[src/rtl/alu_regread_stage_pkg.sv]
// Shared types for the ALU register-read stage: widths, uop payload, bypass source tags.
package alu_regread_stage_pkg;

    localparam int unsigned XLEN  = 32;
    localparam int unsigned PRF_W = 6;
    localparam int unsigned IMM_W = 16;

    typedef logic [PRF_W-1:0] PRFNum;

    typedef struct packed {
        PRFNum             op0_paddr;
        PRFNum             op1_paddr;
        PRFNum             dst_paddr;
        logic              dst_we;
        logic [IMM_W-1:0]  imm;
        logic              use_imm;
    } UOPBundle;

    // Which path supplied an operand; kept for debug visibility only.
    typedef enum logic [2:0] {
        EX0 = 3'd0,
        EX1 = 3'd1,
        WB0 = 3'd2,
        WB1 = 3'd3,
        PRF = 3'd4,
        IMM = 3'd5
    } Bypass_Src;

    // Sign-extend the uop immediate to datapath width.
    function automatic logic [XLEN-1:0] sext_imm(input logic [IMM_W-1:0] imm);
        return {{(XLEN-IMM_W){imm[IMM_W-1]}}, imm};
    endfunction

endpackage

[src/rtl/alu_operand_bypass.sv]
// Combinational operand selector: immediate, EX/WB bypass by priority, else PRF data.
module alu_operand_bypass
    import alu_regread_stage_pkg::*;
(
    input  PRFNum               p,
    input  logic [XLEN-1:0]     prf_data,
    input  logic [XLEN-1:0]     ex_res_0,
    input  PRFNum               ex_dst_0,
    input  logic                ex_we_0,
    input  logic [XLEN-1:0]     ex_res_1,
    input  PRFNum               ex_dst_1,
    input  logic                ex_we_1,
    input  logic [XLEN-1:0]     wb_res_0,
    input  PRFNum               wb_dst_0,
    input  logic                wb_we_0,
    input  logic [XLEN-1:0]     wb_res_1,
    input  PRFNum               wb_dst_1,
    input  logic                wb_we_1,
    input  logic                use_imm,
    input  logic [IMM_W-1:0]    imm,
    output logic [XLEN-1:0]     operand_c,
    output Bypass_Src           src_c
);

    logic nz_c;

    // Register 0 is hardwired zero and must never pick up a bypass.
    assign nz_c = (p != PRFNum'(0));

    // Priority select: imm, EX lane 0, EX lane 1, WB lane 0, WB lane 1, PRF.
    always_comb begin
        operand_c = prf_data;
        src_c     = PRF;
        if (use_imm) begin
            operand_c = sext_imm(imm);
            src_c     = IMM;
        end else if (nz_c && ex_we_0 && (ex_dst_0 == p)) begin
            operand_c = ex_res_0;
            src_c     = EX0;
        end else if (nz_c && ex_we_1 && (ex_dst_1 == p)) begin
            operand_c = ex_res_1;
            src_c     = EX1;
        end else if (nz_c && wb_we_0 && (wb_dst_0 == p)) begin
            operand_c = wb_res_0;
            src_c     = WB0;
        end else if (nz_c && wb_we_1 && (wb_dst_1 == p)) begin
            operand_c = wb_res_1;
            src_c     = WB1;
        end
    end

endmodule

[src/rtl/alu_regread_stage.sv]
// Two-lane register-read stage: R-stage latches issued uops and reads the PRF,
// operands are resolved through EX/WB bypass, E-stage hands them to the exus.
module alu_regread_stage
    import alu_regread_stage_pkg::*;
(
    input  logic                clk,
    input  logic                rst,
    input  logic                flush,
    input  logic                issue_en_0,
    input  UOPBundle            issue_info_0,
    input  logic                issue_en_1,
    input  UOPBundle            issue_info_1,
    output PRFNum               rf_raddr_l_0,
    output PRFNum               rf_raddr_r_0,
    output PRFNum               rf_raddr_l_1,
    output PRFNum               rf_raddr_r_1,
    input  logic [XLEN-1:0]     rf_rdata_l_0,
    input  logic [XLEN-1:0]     rf_rdata_r_0,
    input  logic [XLEN-1:0]     rf_rdata_l_1,
    input  logic [XLEN-1:0]     rf_rdata_r_1,
    input  logic [XLEN-1:0]     ex_res_0,
    input  PRFNum               ex_dst_0,
    input  logic                ex_we_0,
    input  logic [XLEN-1:0]     ex_res_1,
    input  PRFNum               ex_dst_1,
    input  logic                ex_we_1,
    input  logic [XLEN-1:0]     wb_res_0,
    input  PRFNum               wb_dst_0,
    input  logic                wb_we_0,
    input  logic [XLEN-1:0]     wb_res_1,
    input  PRFNum               wb_dst_1,
    input  logic                wb_we_1,
    output logic                exu_valid_0,
    output UOPBundle            exu_uop_0,
    output logic [XLEN-1:0]     exu_src_a_0,
    output logic [XLEN-1:0]     exu_src_b_0,
    output Bypass_Src           exu_byp_a_0,
    output Bypass_Src           exu_byp_b_0,
    output logic                exu_valid_1,
    output UOPBundle            exu_uop_1,
    output logic [XLEN-1:0]     exu_src_a_1,
    output logic [XLEN-1:0]     exu_src_b_1,
    output Bypass_Src           exu_byp_a_1,
    output Bypass_Src           exu_byp_b_1
);

    logic            r_valid_0, r_valid_1;
    UOPBundle        r_uop_0, r_uop_1;

    logic [XLEN-1:0] opnd_a_0_c, opnd_b_0_c, opnd_a_1_c, opnd_b_1_c;
    Bypass_Src       byp_a_0_c, byp_b_0_c, byp_a_1_c, byp_b_1_c;

    // PRF addresses come straight from the R-stage uop, valid or not.
    assign rf_raddr_l_0 = r_uop_0.op0_paddr;
    assign rf_raddr_r_0 = r_uop_0.op1_paddr;
    assign rf_raddr_l_1 = r_uop_1.op0_paddr;
    assign rf_raddr_r_1 = r_uop_1.op1_paddr;

    alu_operand_bypass u_byp_a_0 (
        .p(r_uop_0.op0_paddr), .prf_data(rf_rdata_l_0),
        .ex_res_0(ex_res_0), .ex_dst_0(ex_dst_0), .ex_we_0(ex_we_0),
        .ex_res_1(ex_res_1), .ex_dst_1(ex_dst_1), .ex_we_1(ex_we_1),
        .wb_res_0(wb_res_0), .wb_dst_0(wb_dst_0), .wb_we_0(wb_we_0),
        .wb_res_1(wb_res_1), .wb_dst_1(wb_dst_1), .wb_we_1(wb_we_1),
        .use_imm(1'b0), .imm('0),
        .operand_c(opnd_a_0_c), .src_c(byp_a_0_c)
    );

    alu_operand_bypass u_byp_b_0 (
        .p(r_uop_0.op1_paddr), .prf_data(rf_rdata_r_0),
        .ex_res_0(ex_res_0), .ex_dst_0(ex_dst_0), .ex_we_0(ex_we_0),
        .ex_res_1(ex_res_1), .ex_dst_1(ex_dst_1), .ex_we_1(ex_we_1),
        .wb_res_0(wb_res_0), .wb_dst_0(wb_dst_0), .wb_we_0(wb_we_0),
        .wb_res_1(wb_res_1), .wb_dst_1(wb_dst_1), .wb_we_1(wb_we_1),
        .use_imm(r_uop_0.use_imm), .imm(r_uop_0.imm),
        .operand_c(opnd_b_0_c), .src_c(byp_b_0_c)
    );

    alu_operand_bypass u_byp_a_1 (
        .p(r_uop_1.op0_paddr), .prf_data(rf_rdata_l_1),
        .ex_res_0(ex_res_0), .ex_dst_0(ex_dst_0), .ex_we_0(ex_we_0),
        .ex_res_1(ex_res_1), .ex_dst_1(ex_dst_1), .ex_we_1(ex_we_1),
        .wb_res_0(wb_res_0), .wb_dst_0(wb_dst_0), .wb_we_0(wb_we_0),
        .wb_res_1(wb_res_1), .wb_dst_1(wb_dst_1), .wb_we_1(wb_we_1),
        .use_imm(1'b0), .imm('0),
        .operand_c(opnd_a_1_c), .src_c(byp_a_1_c)
    );

    alu_operand_bypass u_byp_b_1 (
        .p(r_uop_1.op1_paddr), .prf_data(rf_rdata_r_1),
        .ex_res_0(ex_res_0), .ex_dst_0(ex_dst_0), .ex_we_0(ex_we_0),
        .ex_res_1(ex_res_1), .ex_dst_1(ex_dst_1), .ex_we_1(ex_we_1),
        .wb_res_0(wb_res_0), .wb_dst_0(wb_dst_0), .wb_we_0(wb_we_0),
        .wb_res_1(wb_res_1), .wb_dst_1(wb_dst_1), .wb_we_1(wb_we_1),
        .use_imm(r_uop_1.use_imm), .imm(r_uop_1.imm),
        .operand_c(opnd_b_1_c), .src_c(byp_b_1_c)
    );

    // R and E pipeline registers; flush kills valids only, payload keeps flowing.
    always_ff @(posedge clk or negedge rst) begin
        if (!rst) begin
            r_valid_0   <= 1'b0;
            r_valid_1   <= 1'b0;
            r_uop_0     <= '0;
            r_uop_1     <= '0;
            exu_valid_0 <= 1'b0;
            exu_valid_1 <= 1'b0;
            exu_uop_0   <= '0;
            exu_uop_1   <= '0;
            exu_src_a_0 <= '0;
            exu_src_b_0 <= '0;
            exu_src_a_1 <= '0;
            exu_src_b_1 <= '0;
            exu_byp_a_0 <= PRF;
            exu_byp_b_0 <= PRF;
            exu_byp_a_1 <= PRF;
            exu_byp_b_1 <= PRF;
        end else begin
            r_uop_0     <= issue_info_0;
            r_uop_1     <= issue_info_1;
            exu_uop_0   <= r_uop_0;
            exu_uop_1   <= r_uop_1;
            exu_src_a_0 <= opnd_a_0_c;
            exu_src_b_0 <= opnd_b_0_c;
            exu_src_a_1 <= opnd_a_1_c;
            exu_src_b_1 <= opnd_b_1_c;
            exu_byp_a_0 <= byp_a_0_c;
            exu_byp_b_0 <= byp_b_0_c;
            exu_byp_a_1 <= byp_a_1_c;
            exu_byp_b_1 <= byp_b_1_c;
            if (flush) begin
                r_valid_0   <= 1'b0;
                r_valid_1   <= 1'b0;
                exu_valid_0 <= 1'b0;
                exu_valid_1 <= 1'b0;
            end else begin
                r_valid_0   <= issue_en_0;
                r_valid_1   <= issue_en_1;
                exu_valid_0 <= r_valid_0;
                exu_valid_1 <= r_valid_1;
            end
        end
    end

endmodule

[config.mk]
export PLATFORM = asap7
export DESIGN_NAME = alu_regread_stage
export DESIGN_NICKNAME = d
export VERILOG_FILES = /design/src/rtl/alu_regread_stage_pkg.sv /design/src/rtl/alu_operand_bypass.sv /design/src/rtl/alu_regread_stage.sv
export SDC_FILE = /design/constraint.sdc
export NUM_CORES = 1
export LEC_CHECK = 0
export BUFFER_PORTS_ARGS = -buffer_cell BUFx4_ASAP7_75t_R
export CAP_MARGIN = 20
export CORE_AREA = 1 1 21.9 22.1
export CORNER = TC
export DETAILED_ROUTE_END_ITERATION = 7
export DIE_AREA = 0 0 22.9 23.1
export HOLD_SLACK_MARGIN = 6.0
export PLACE_DENSITY_LB_ADDON = 0.08
export SLEW_MARGIN = 20
export SYNTH_ARGS = -nofsm -noshare
export SYNTH_HDL_FRONTEND = slang
export SYNTH_SLANG_ARGS = --single-unit
[constraint.sdc]
# times in ps, capacitances in fF
create_clock -name clk -period 599 [get_ports clk]
set_input_delay 59.9 -clock clk [delete_from_list [all_inputs] [get_ports clk]]
set_output_delay 59.9 -clock clk [all_outputs]
set_load 2 [all_outputs]
==> metrics.log, run 1 <==
[metrics] area of all placed cells without fillers: 352 sq um
[metrics] number of synthesis warnings: 1
[metrics] via count of the first global-routing pass: 22200
[metrics] number of clock sinks: 288
[metrics] Final Core Density: 81.2%
[metrics] number of gates resized after CTS: 0
[metrics] CTS Buf Count: 36
[metrics] fraction of final layout cells sized beyond drive strength 1: between 40 and 50%
[metrics] Max IR drop VDD: roughly 2500 uV
[metrics] most numerous cell in the Yosys netlist: INVx1
[metrics] summed instance area of the synthesized netlist: 250 sq um
[metrics] effective utilization at floorplan: 57.6%
[metrics] nets: between 3000 and 4000
[metrics] routed wl M4: 2050 microns
[metrics] wire length of the first global-routing pass: 13800 microns
[metrics] Static Leakage: 0.280 uW
[metrics] core region area: 433 sq um
[metrics] post-synthesis instance total: 1781
[metrics] quantity of I/O buffers inserted on ports: 598
[metrics] height of the chip: ~23 microns
[metrics] TritonRoute pass-1 iters: 4
[metrics] total of fill cells in the finished design: 1732
[metrics] IO Count: 599
[metrics] Final Setup Violations: 0
[metrics] sort of element at the start of the critical path: flop
[metrics] power density cells: just over 4000 mW/mm^2
[metrics] Crit Path Class: reg -> reg
[metrics] PnR worst setup slack: 95.7 ps
[metrics] Final Max Tran Viols: 0
[metrics] Seq cells post-synth: about 290
[metrics] Die Area: 529 sq um
[metrics] placed wire-length estimate after detailed placement: 6420 microns
[metrics] post-detailed-routing wire length: 9820 microns
[metrics] overall track demand over capacity in global routing: about 21%
[metrics] Clock Skews: between 9 and 10 ps
[metrics] clock tree root buffer cell: BUFx4
[metrics] run status: complete, no violations
[metrics] Distinct cells, synth: 43
[metrics] class of the tightest hold or removal check: in -> reg
[metrics] largest cells by area after synthesis: DFFASRHQNx1 (44%), AO21x1 (7.4%), INVx1 (5.3%)
[metrics] ratio of final minimum period to clock period: a little over four fifths
[metrics] WL M3: 4580 microns
[metrics] slew at the pin closest to its max-slew limit: approximately 250 ps
[metrics] proportion of synthesized flip-flops having asynchronous set or reset: 100%
[metrics] Skew-Pair Late Insertion Delay: 104 ps
[metrics] wire length on M2: 2440 microns
[metrics] average wire length per cell after detail routing: 3.18 microns
[metrics] number of violations reported at the end of detailed-routing iteration 0: 887
[metrics] Setup Buffers After CTS: 0
[metrics] worst endpoint data arrival time: 585 ps
[metrics] horizontal die dimension: 22.9 microns
[metrics] total number of vias: between 20000 and 25000
[metrics] post-synthesis to final-layout area growth: 40.9%
[metrics] Post-Synthesis Mean Instance Area: 0.140 sq um
[metrics] remaining number of nets flagged by the antenna check after routing: 0
[metrics] pin count of the biggest net entering global routing: slightly below 70
[metrics] endpoint class of the critical path: flop
[metrics] max-capacitance violation count: 0
[metrics] routability cong.: about 0.64
[metrics] H-tree depth: 2
[metrics] grt total ovfl: 0
[metrics] Row Count: 77
[metrics] CP max FO: 35
[metrics] ratio of routed vias to standard cells: ~8
[metrics] commonest register cell after synthesis: DFFASRHQNx1
[metrics] Max Fclk: 1990 MHz
[metrics] cell area reported after detailed placement: about 320 sq um
[metrics] area share of the largest cell type after synthesis: 43.7%
[metrics] Place WS: 142 ps
[metrics] part of the Yosys area used for sequential elements: 43.7%
[metrics] largest buffer count on any clock path: 3
[metrics] Antenna Diode Count: 0
[metrics] post-route DRC violation count: 0
[metrics] most instantiated cells after synthesis: INVx1 (304), DFFASRHQNx1 (288), AO21x1 (211)
[metrics] Req. time, crit path: 680 ps
[metrics] shortest period the worst path allows: 503 ps
[metrics] total count of hold-check failures in the final report: 0
[metrics] post-route non-filler standard cell count: 3086
[metrics] CTS clock-pin slew for the worst setup and hold paths: 17 ps
[metrics] TNS Setup: 0 ps
[metrics] RSZ-0062 raised after global routing: no
[metrics] number of cells after detailed placement: approximately 2700
[metrics] Slew headroom: 21.7%
[metrics] clock tree from TritonCTS: done
[metrics] library cell with the largest summed area after synthesis: DFFASRHQNx1
==> per-layer routing <==
metal  vias up  global-route usage [%]  share of wire, %
M7           -                   0.266              0.13
M6           8                  0.0466              0.32
M5          33                    9.12               7.1
M4         723                    11.2                21
M3        3513                    42.3                47
M2       12400                    43.3                25
M1        8015                       -                 -
==> area by class of cell <==
cell class | instances | area [sq um] | share of cell area (%)
sequential | 288 | 109 | 31.0
clock buffer | 60 | 9.36 | 2.66
multi-input combinational | 1021 | 114 | 32.3
timing repair buffer | 967 | 89.0 | 25.3
tie | 288 | 12.6 | 3.58
tap | 154 | 4.49 | 1.28
clock inverter | 3 | 0.219 | 0.0622
inverter | 305 | 13.4 | 3.80
==> critical path: stages, from the launching register on <==
cell	delay, ps
DFFASRHQNx1	90
INVx3	19
OR5x1	53
BUFx3	38
AND3x4	63
NOR2x1	125
AO22x1	46
AO21x1	17
BUFx2	17
==> path summary, 6_finish.rpt <==
check                      cells after the start                 startpoint  slack (ps)                   endpoint
min                                            3               ex_res_0[25]          11  exu_src_a_0[25]$_DFF_PN0_
min in group asynchronous                      4                        rst          16  exu_src_a_1[18]$_DFF_PN0_
max in group asynchronous                      5                        rst         400   exu_src_a_1[8]$_DFF_PN0_
min reg2reg                                    1      r_uop_1[21]$_DFF_PN0_          45    exu_uop_1[21]$_DFF_PN0_
max reg2reg                                    8  rf_raddr_l_0[0]$_DFF_PN0_          96  exu_src_a_0[28]$_DFF_PN0_
max                                            8  rf_raddr_l_0[0]$_DFF_PN0_          96  exu_src_a_0[28]$_DFF_PN0_
==> cells by family after synthesis <==
logic type / synth area share [%]
compound gates: 25.0
xor+xnor: 6.15
buf+inv: 10.8
flops: 43.7
other cells: 0.0175
simple gates: 14.3
==> sequential cells by signal (all words and copies together), names as in the netlist, 3 cells and up <==
register / flops
exu_byp_a_0: 3
exu_byp_a_1: 3
exu_byp_b_0: 3
exu_byp_b_1: 3
exu_src_a_0: 32
exu_src_a_1: 32
exu_src_b_0: 32
exu_src_b_1: 32
exu_uop_0: 36
exu_uop_1: 36
r_uop_0: 24
r_uop_1: 24
rf_raddr_l_0: 6
rf_raddr_l_1: 6
rf_raddr_r_0: 6
rf_raddr_r_1: 6
==> stage by stage <==
stage | hold WS (ps) | power (uW)
final | 11.0 | 1420
after global routing | 5.83 | 1440
after CTS | 6.39 | 1390
after detailed placement | 47.1 | 861
after global placement | 46.7 | 858
after floorplan | 33.2 | 692
==> report_power, final <==
group | internal (uW) | leakage, uW | switching (uW)
registers | 488 | 0.0514 | 21.0
clock network | 296 | 0.0128 | 217
logic | 219 | 0.215 | 177
==> cells in the final DEF (no fill, tap or decap), types with 26 or more instances in the layout <==
master       count
AND2x2         113
AND4x1         100
AO21x1         211
AO221x1         29
AO222x2         26
AO22x1          48
BUFx2          345
BUFx4          602
BUFx8           42
DFFASRHQNx1    288
INVx1          304
NAND2x1         27
OA211x2         67
OA21x2          94
OR3x1           47
TIEHIx1        288
XOR2x2          65
==> timing repair <==
item / in CTS / in global routing
endpoints found under the hold margin: 257 / 37
hold buffers: 297 / 39
setup endpoints to repair: 0 / 0
Power figures use the tool's default switching activity.
==> run 2, diff against run 1 <==
--- a/config.mk
+++ b/config.mk
@@ -5,12 +5,13 @@
 export SDC_FILE = /design/constraint.sdc
 export NUM_CORES = 1
 export LEC_CHECK = 0
+export ABC_AREA = 1
 export BUFFER_PORTS_ARGS = -buffer_cell BUFx4_ASAP7_75t_R
 export CAP_MARGIN = 20
-export CORE_AREA = 1 1 21.9 22.1
+export CORE_AREA = 1 1 24.4 24.6
 export CORNER = TC
 export DETAILED_ROUTE_END_ITERATION = 7
-export DIE_AREA = 0 0 22.9 23.1
+export DIE_AREA = 0 0 25.4 25.6
 export HOLD_SLACK_MARGIN = 6.0
 export PLACE_DENSITY_LB_ADDON = 0.08
 export SLEW_MARGIN = 20
==> constraint.sdc (replaced) <==
# times in ps, capacitances in fF
create_clock -name clk -period 517 [get_ports clk]
set_input_delay 51.7 -clock clk [delete_from_list [all_inputs] [get_ports clk]]
set_output_delay 51.7 -clock clk [all_outputs]
set_load 2 [all_outputs]
==> metrics.log, run 2 <==
[metrics] library cell with the largest summed area after synthesis: DFFASRHQNx1
[metrics] number of buffers inserted for hold repair after clock tree synthesis: 329 (+11%)
[metrics] area share of the largest cell type after synthesis: 36.7% (-7.0 points)
[metrics] number of gates on the worst path with buffers counted: 9 (+1)
[metrics] CP Cell Sequence: AND4x2 -> NAND2x1 -> AND2x2 -> NAND3x2 -> BUFx6f -> OAI21x1 -> NOR2x1 -> OAI21x1 -> BUFx2
[metrics] TNS Setup: 0 ps (unchanged)
[metrics] remaining number of nets flagged by the antenna check after routing: 0 (unchanged)
[metrics] TritonRoute pass-1 iters: 4 (unchanged)
[metrics] effective utilization at floorplan: 54.3% (-3.3 points)
[metrics] Post-Synthesis Mean Instance Area: 0.133 sq um (-5.4%)
[metrics] summed instance area of the synthesized netlist: 298 sq um (+19%)
[metrics] Final Core Density: 72.1% (-9.1 points)
[metrics] largest cells by area after synthesis: DFFASRHQNx1 (37%), OAI21x1 (18%), INVx1 (7.2%)
[metrics] sort of element at the start of the critical path: flop
[metrics] Crit Path Class: reg -> reg
[metrics] wire length on M2: 3090 microns (+26%)
[metrics] fraction of final layout cells sized beyond drive strength 1: 34.8% (-15 points)
[metrics] highest routed layer: M7
[metrics] number of violations reported at the end of detailed-routing iteration 0: 394 (-56%)
[metrics] Critical Path Slowest Stage Cell: DFFASRHQNx1
[metrics] core region area: 548 sq um (+26%)
[metrics] Final Setup Violations: 0 (unchanged)
[metrics] most common cell after layout, fill and taps aside: BUFx4
[metrics] H-tree depth: 1 (-1)
[metrics] slew at the pin closest to its max-slew limit: 234 ps (-16.8 ps)
[metrics] wire length of the first global-routing pass: 14400 microns (+4.7%)
[metrics] Final Max Tran Viols: 0 (unchanged)
[metrics] clock network fraction of design power: 33.8% (-2.4 points)
[metrics] Net Sw Power: 536 uW (+29%)
[metrics] Sw Share: 32.4% (+3.2 points)
[metrics] routability cong.: 0.606 (-4.8%)
[metrics] shortest period the worst path allows: 424 ps (-79.1 ps)
[metrics] clock tree from TritonCTS: done
[metrics] horizontal die dimension: 25.4 microns (+11%)
[metrics] Die Area: 650 sq um (+23%)
[metrics] top library cells by usage in the layout, fill and taps aside: BUFx4 (597), INVx1 (489), OAI21x1 (470)
[metrics] proportion of synthesized flip-flops having asynchronous set or reset: 100% (unchanged)
[metrics] Skew-Pair Late Insertion Delay: 91 ps (-13 ps)
[metrics] post-synthesis to final-layout area growth: 32.7%
[metrics] part of the Yosys area used for sequential elements: 36.7% (-7.0 points)
[metrics] Reg2Reg Depth: 9 (+1)
[metrics] Seq cells post-synth: 288 (unchanged)
[metrics] average wire length per cell after detail routing: 2.85 microns (-10%)
[metrics] height of the chip: 25.6 microns (+11%)
[metrics] register share of total power: 35.4% (-0.5 points)
[metrics] post-synthesis instance total: 2243 (+26%)
[metrics] Cell Int Power: 1120 uW (+11%)
[metrics] critical path's largest stage delay: 87 ps (-38 ps)
[metrics] Setup Buffers After CTS: 0 (unchanged)
[metrics] largest buffer count on any clock path: 3 (unchanged)
[metrics] Max IR drop VDD: 2790 uV (+10%)
[metrics] post-route DRC violation count: 0 (unchanged)
[metrics] CP max FO: 27 (-23%)
[metrics] overall track demand over capacity in global routing: 18.3% (-3.1 points)
[metrics] via count of the first global-routing pass: 23700 (+6.4%)
[metrics] RSZ-0062 raised after global routing: no
[metrics] post-detailed-routing wire length: 10000 microns (+2.3%)
[metrics] power density cells: 4190 mW/mm^2 (+3.9%)
[metrics] max-capacitance violation count: 0 (unchanged)
[metrics] total number of vias: 25300 (+2.5%)
[metrics] Slew headroom: 27.0% (+5.3 points)
[metrics] most numerous cell in the Yosys netlist: INVx1
[metrics] worst endpoint data arrival time: 503 ps (-81 ps)
[metrics] total count of hold-check failures in the final report: 0 (unchanged)
[metrics] Clock Skews: 8.92 ps (-0.327 ps)
[metrics] Static Leakage: 0.303 uW (+8.5%)
[metrics] ratio of final minimum period to clock period: 82.1% (-2.0 points)
[metrics] Place WS: 126 ps (-15.9 ps)
[metrics] IO Count: 599 (unchanged)
[metrics] WHS Path Cells: 5 (+2)
[metrics] commonest register cell after synthesis: DFFASRHQNx1
[metrics] WL M3: 4800 microns (+4.7%)
[metrics] run status: complete, no violations
[metrics] Antenna Diode Count: 0 (unchanged)
[metrics] Design Power: 1650 uW (+17%)
[metrics] cell type with the highest occurrence count on the critical path: OAI21x1
[metrics] Combinational Power Share: 30.9% (+3.0 points)
[metrics] number of synthesis warnings: 1 (unchanged)
[metrics] family of cells with the greatest summed delay on the critical path: simple AND/OR/NAND/NOR gates
[metrics] number of clock sinks: 288 (unchanged)
[metrics] pin count of the biggest net entering global routing: 84 (+24%)
[metrics] clock tree root buffer cell: BUFx8
[metrics] registers with the highest flip-flop counts: exu_uop_0: 36 flops, exu_uop_1: 36 flops
[metrics] smallest hold slack: 9.99 ps (-1.03 ps)
[metrics] PnR worst setup slack: 92.7 ps (-2.94 ps)
[metrics] Distinct cells, synth: 36 (-16%)
[metrics] Row Count: 87 (+13%)
[metrics] endpoint class of the critical path: flop
[metrics] grt total ovfl: 0 (unchanged)
[metrics] CTS Buf Count: 18 (-50%)
[metrics] Max Fclk: 2360 MHz (+19%)
[metrics] most instantiated cells after synthesis: INVx1 (489), OAI21x1 (470), DFFASRHQNx1 (288)
[metrics] nets: 3698 (+13%)
[metrics] placed wire-length estimate after detailed placement: 7190 microns (+12%)
[metrics] routed wl M4: 1610 microns (-21%)
[metrics] quantity of I/O buffers inserted on ports: 598 (unchanged)
[metrics] Req. time, crit path: 596 ps (-84 ps)
[metrics] class of the tightest hold or removal check: in -> reg
[metrics] ratio of routed vias to standard cells: 7.19 (-10%)
[metrics] CP Buf/Inv Count: 2 (-1)
[metrics] CTS clock-pin slew for the worst setup and hold paths: 20 ps (+3 ps)
## run 2: through the flow
step,cells,instance area (sq um)
finish,3523,395
global route,3523,395
CTS,3522,395
detailed placement,3161,363
global placement,3161,363
floorplan,2530,310
## run 2: final timing paths
path | slack, ps | start | end
worst max-delay path | 93 | rf_raddr_l_0[3]$_DFF_PN0_ | exu_src_a_0[20]$_DFF_PN0_
worst min-delay path | 10 | rf_rdata_l_0[24] | exu_src_a_0[24]$_DFF_PN0_
worst max register to register | 93 | rf_raddr_l_0[3]$_DFF_PN0_ | exu_src_a_0[20]$_DFF_PN0_
worst min register to register | 42 | r_uop_0[21]$_DFF_PN0_ | exu_uop_0[21]$_DFF_PN0_
max in group asynchronous | 364 | rst | exu_src_a_0[11]$_DFF_PN0_
min in group asynchronous | 21 | rst | exu_src_b_0[31]$_DFF_PN0_
## run 2: cells by family (layout without fill, tap and decap cells)
logic type	after synthesis	count (layout)	synth area share (%)
other cells	1	288	0.0147
buf+inv	680	1499	13.5
compound gates	661	661	25.5
xor+xnor	89	89	4.80
flops	288	288	36.7
simple gates	524	524	19.5
## run 2: final cells by class
class,instances,area (sq um)
Fill cell,2618,153
Tie cell,288,12.6
Multi-Input combinational cell,1274,148
Inverter,502,22.3
Tap cell,174,5.07
Clock buffer,30,7.58
Clock inverter,2,0.671
Sequential cell,288,109
Timing Repair Buffer,965,89.4
## run 2: power by group through the flow
stage                     registers (uW)  clock network, uW  logic [uW]
final                                585                558         511
after global routing                 586                575         529
after global placement               596                  0         456
after floorplan                      588                  0         263
after CTS                            585                555         505
after detailed placement             596                  0         459
## run 2: tightest hold or removal path: cells and delay by family
kind | cells | cell delay, ps
AND/OR/NAND/NOR | 1 | 12
AO/OA/AOI/OAI | 2 | 20
buffers and inverters | 2 | 31
## run 2: metal layers
metal | global-route usage (%) | vias up
M2 | 39.3 | 13700
M5 | 5.41 | 10
M7 | 0 | -
M4 | 7.89 | 444
M6 | 0 | 2
M3 | 37.3 | 2407
M1 | - | 8800
==> run 3, diff against run 2 <==
==> constraint.sdc (replaced) <==
# times in ps, capacitances in fF
create_clock -name clk -period 410 [get_ports clk]
set_input_delay 41 -clock clk [delete_from_list [all_inputs] [get_ports clk]]
set_output_delay 41 -clock clk [all_outputs]
set_load 2 [all_outputs]
==> metrics.log, run 3 (synthesized netlist as in run 2, its figures left out) <==
[metrics] run status: complete, no violations
[metrics] Final Max Tran Viols: 0 (unchanged)
[metrics] Die Area: 650 sq um (unchanged)
[metrics] horizontal die dimension: 25.4 microns (unchanged)
[metrics] Final Core Density: 74.6% (+2.5 points)
[metrics] largest buffer count on any clock path: 3 (unchanged)
[metrics] slew at the pin closest to its max-slew limit: 176 ps (-57.5 ps)
[metrics] Req. time, crit path: 492 ps (-104 ps)
[metrics] Critical R2R Capture: exu_src_a_1[4]$_DFF_PN0_
[metrics] Static Leakage: 0.322 uW (+6.3%)
[metrics] endpoint class of the critical path: flop
[metrics] RSZ-0062 raised after global routing: no
[metrics] total of fill cells in the finished design: 2552 (-2.5%)
[metrics] Skew-Pair Late Insertion Delay: 90 ps (about the same)
[metrics] number of cells after detailed placement: 3207 (+1.5%)
[metrics] sort of element at the start of the critical path: flop
[metrics] Final Setup Violations: 0 (unchanged)
[metrics] effective utilization at floorplan: 54.3% (unchanged)
[metrics] Crit Path Class: reg -> reg
[metrics] CTS clock-pin slew for the worst setup and hold paths: 23 ps (+2 ps)
[metrics] Row Count: 87 (unchanged)
[metrics] routability cong.: 0.617 (+1.8%)
[metrics] total number of vias: 26400 (+4.2%)
[metrics] core region area: 548 sq um (unchanged)
[metrics] Reg2Reg Depth: 9 (unchanged)
[metrics] number of buffers inserted for hold repair after clock tree synthesis: 450 (+37%)
[metrics] height of the chip: 25.6 microns (unchanged)
[metrics] TritonRoute pass-1 iters: 4 (unchanged)
[metrics] power density cells: 4980 mW/mm^2 (+19%)
[metrics] fraction of final layout cells sized beyond drive strength 1: 38.1% (+3.2 points)
[metrics] total count of hold-check failures in the final report: 0 (unchanged)
[metrics] Clock Skews: 10.2 ps (+1.24 ps)
[metrics] grt total ovfl: 0 (unchanged)
[metrics] number of clock sinks: 288 (unchanged)
[metrics] Sw Share: 33.6% (+1.2 points)
[metrics] register area: 109 sq um (unchanged)
[metrics] Combinational Power Share: 33.3% (+2.4 points)
[metrics] Slew headroom: 44.9% (+18 points)
[metrics] Max IR drop VDD: 3450 uV (+24%)
[metrics] registers with the highest flip-flop counts: exu_uop_0: 36 flops, exu_uop_1: 36 flops
[metrics] post-route non-filler standard cell count: 3698 (+5.0%)
[metrics] R2R Setup Slk: 22 ps (-71 ps)
[metrics] wire length of the first global-routing pass: 14900 microns (+3.4%)
[metrics] CP max FO: 19 (-30%)
[metrics] overall track demand over capacity in global routing: 18.9% (+0.62 points)
[metrics] via count of the first global-routing pass: 24600 (+3.8%)
[metrics] post-route DRC violation count: 0 (unchanged)
[metrics] Max Fclk: 2580 MHz (+9.4%)
[metrics] quantity of I/O buffers inserted on ports: 598 (unchanged)
[metrics] most common cell after layout, fill and taps aside: BUFx4
[metrics] clock tree root buffer cell: BUFx8
[metrics] clock network fraction of design power: 30.5% (-3.3 points)
[metrics] max-capacitance violation count: 0 (unchanged)
[metrics] Cell Int Power: 1350 uW (+21%)
[metrics] register share of total power: 36.2% (+0.8 points)
[metrics] critical path startpoint: rf_raddr_l_1[0]$_DFF_PN0_
[metrics] worst endpoint data arrival time: 470 ps (-33 ps)
[metrics] ratio of routed vias to standard cells: 7.14 (-0.70%)
[metrics] post-detailed-routing wire length: 10400 microns (+3.9%)
[metrics] Place WS: 48.9 ps (-77.4 ps)
[metrics] IO Count: 599 (unchanged)
[metrics] average wire length per cell after detail routing: 2.82 microns (-1.0%)
[metrics] shortest period the worst path allows: 388 ps (-36.4 ps)
[metrics] Net Sw Power: 684 uW (+28%)
[metrics] PnR worst setup slack: 22.2 ps (-70.6 ps)
[metrics] R2R Path Start: rf_raddr_l_1[0]$_DFF_PN0_
[metrics] post-synthesis to final-layout area growth: 37.3%
[metrics] H-tree depth: 1 (unchanged)
[metrics] pin count of the biggest net entering global routing: 71 (-15%)
[metrics] remaining number of nets flagged by the antenna check after routing: 0 (unchanged)
[metrics] Setup Buffers After CTS: 0 (unchanged)
[metrics] top library cells by usage in the layout, fill and taps aside: BUFx4 (597), INVx1 (489), OAI21x1 (470)
[metrics] ratio of final minimum period to clock period: 94.6% (+13 points)
[metrics] clock tree from TritonCTS: done
[metrics] number of violations reported at the end of detailed-routing iteration 0: 356 (-9.6%)
[metrics] class of the tightest hold or removal check: in -> async
[metrics] Antenna Diode Count: 0 (unchanged)
[metrics] combined area of the multi-input logic cells: 148 sq um (unchanged)
[metrics] TNS Setup: 0 ps (unchanged)
[metrics] nets: 3876 (+4.8%)
[metrics] end point of the critical path: exu_src_a_1[4]$_DFF_PN0_
[metrics] placed wire-length estimate after detailed placement: 7480 microns (+4.0%)
[metrics] CTS Buf Count: 17 (-1)
==> run 3: worst min path at each step <==
stage                                           to  slack [ps]
after floorplan           exu_byp_a_0[2]$_DFF_PN1_          14
after global placement     exu_uop_0[23]$_DFF_PN0_          47
after detailed placement   exu_uop_0[20]$_DFF_PN0_          47
after CTS                    r_uop_0[18]$_DFF_PN0_           6
after global routing          r_uop_0[5]$_DFF_PN0_           6
final                     exu_byp_a_1[2]$_DFF_PN1_           8
==> run 3: through the flow <==
stage	total power, uW	hold slack [ps]	cell area, sq um
finish	2030	8.20	409
global route	2080	5.99	409
CTS	2020	6.04	407
detailed placement	1340	47.1	368
global placement	1330	46.7	368
floorplan	1070	14.3	310
==> run 3: per-layer routing <==
metal	vias up	routed length [microns]	track usage, %
M1	9153	-	-
M2	14200	3090	40.5
M3	2625	5030	38.8
M4	455	1710	7.58
M5	14	584	5.95
M6	4	15	0.241
M7	-	1	0
==> run 3: layout make-up <==
type	instances	share of cell area, %
tie cells	288	3.08
well taps	174	1.24
repair buffers	1144	25.5
clock inverters	6	0.243
multi-input cells	1274	36.3
clock buffers	22	1.44
inverters	502	5.46
flip-flops and latches	288	26.7
==> run 3: power by group through the flow <==
stage,logic [uW],registers (uW),clock network (uW)
global route,699,738,640
CTS,665,737,616
finish,676,737,621
floorplan,332,741,0
detailed placement,585,751,0
global placement,581,751,0
==> run 3: worst max-delay path, stage by stage (launching register included) <==
cell and delay [ps]:
DFFASRHQNx1 88, AND4x2 52, NAND2x1 14, AND2x2 26
NAND3x2 65, BUFx3 52, OAI21x1 18, NOR2x1 17
OAI21x1 13, BUFx2 23
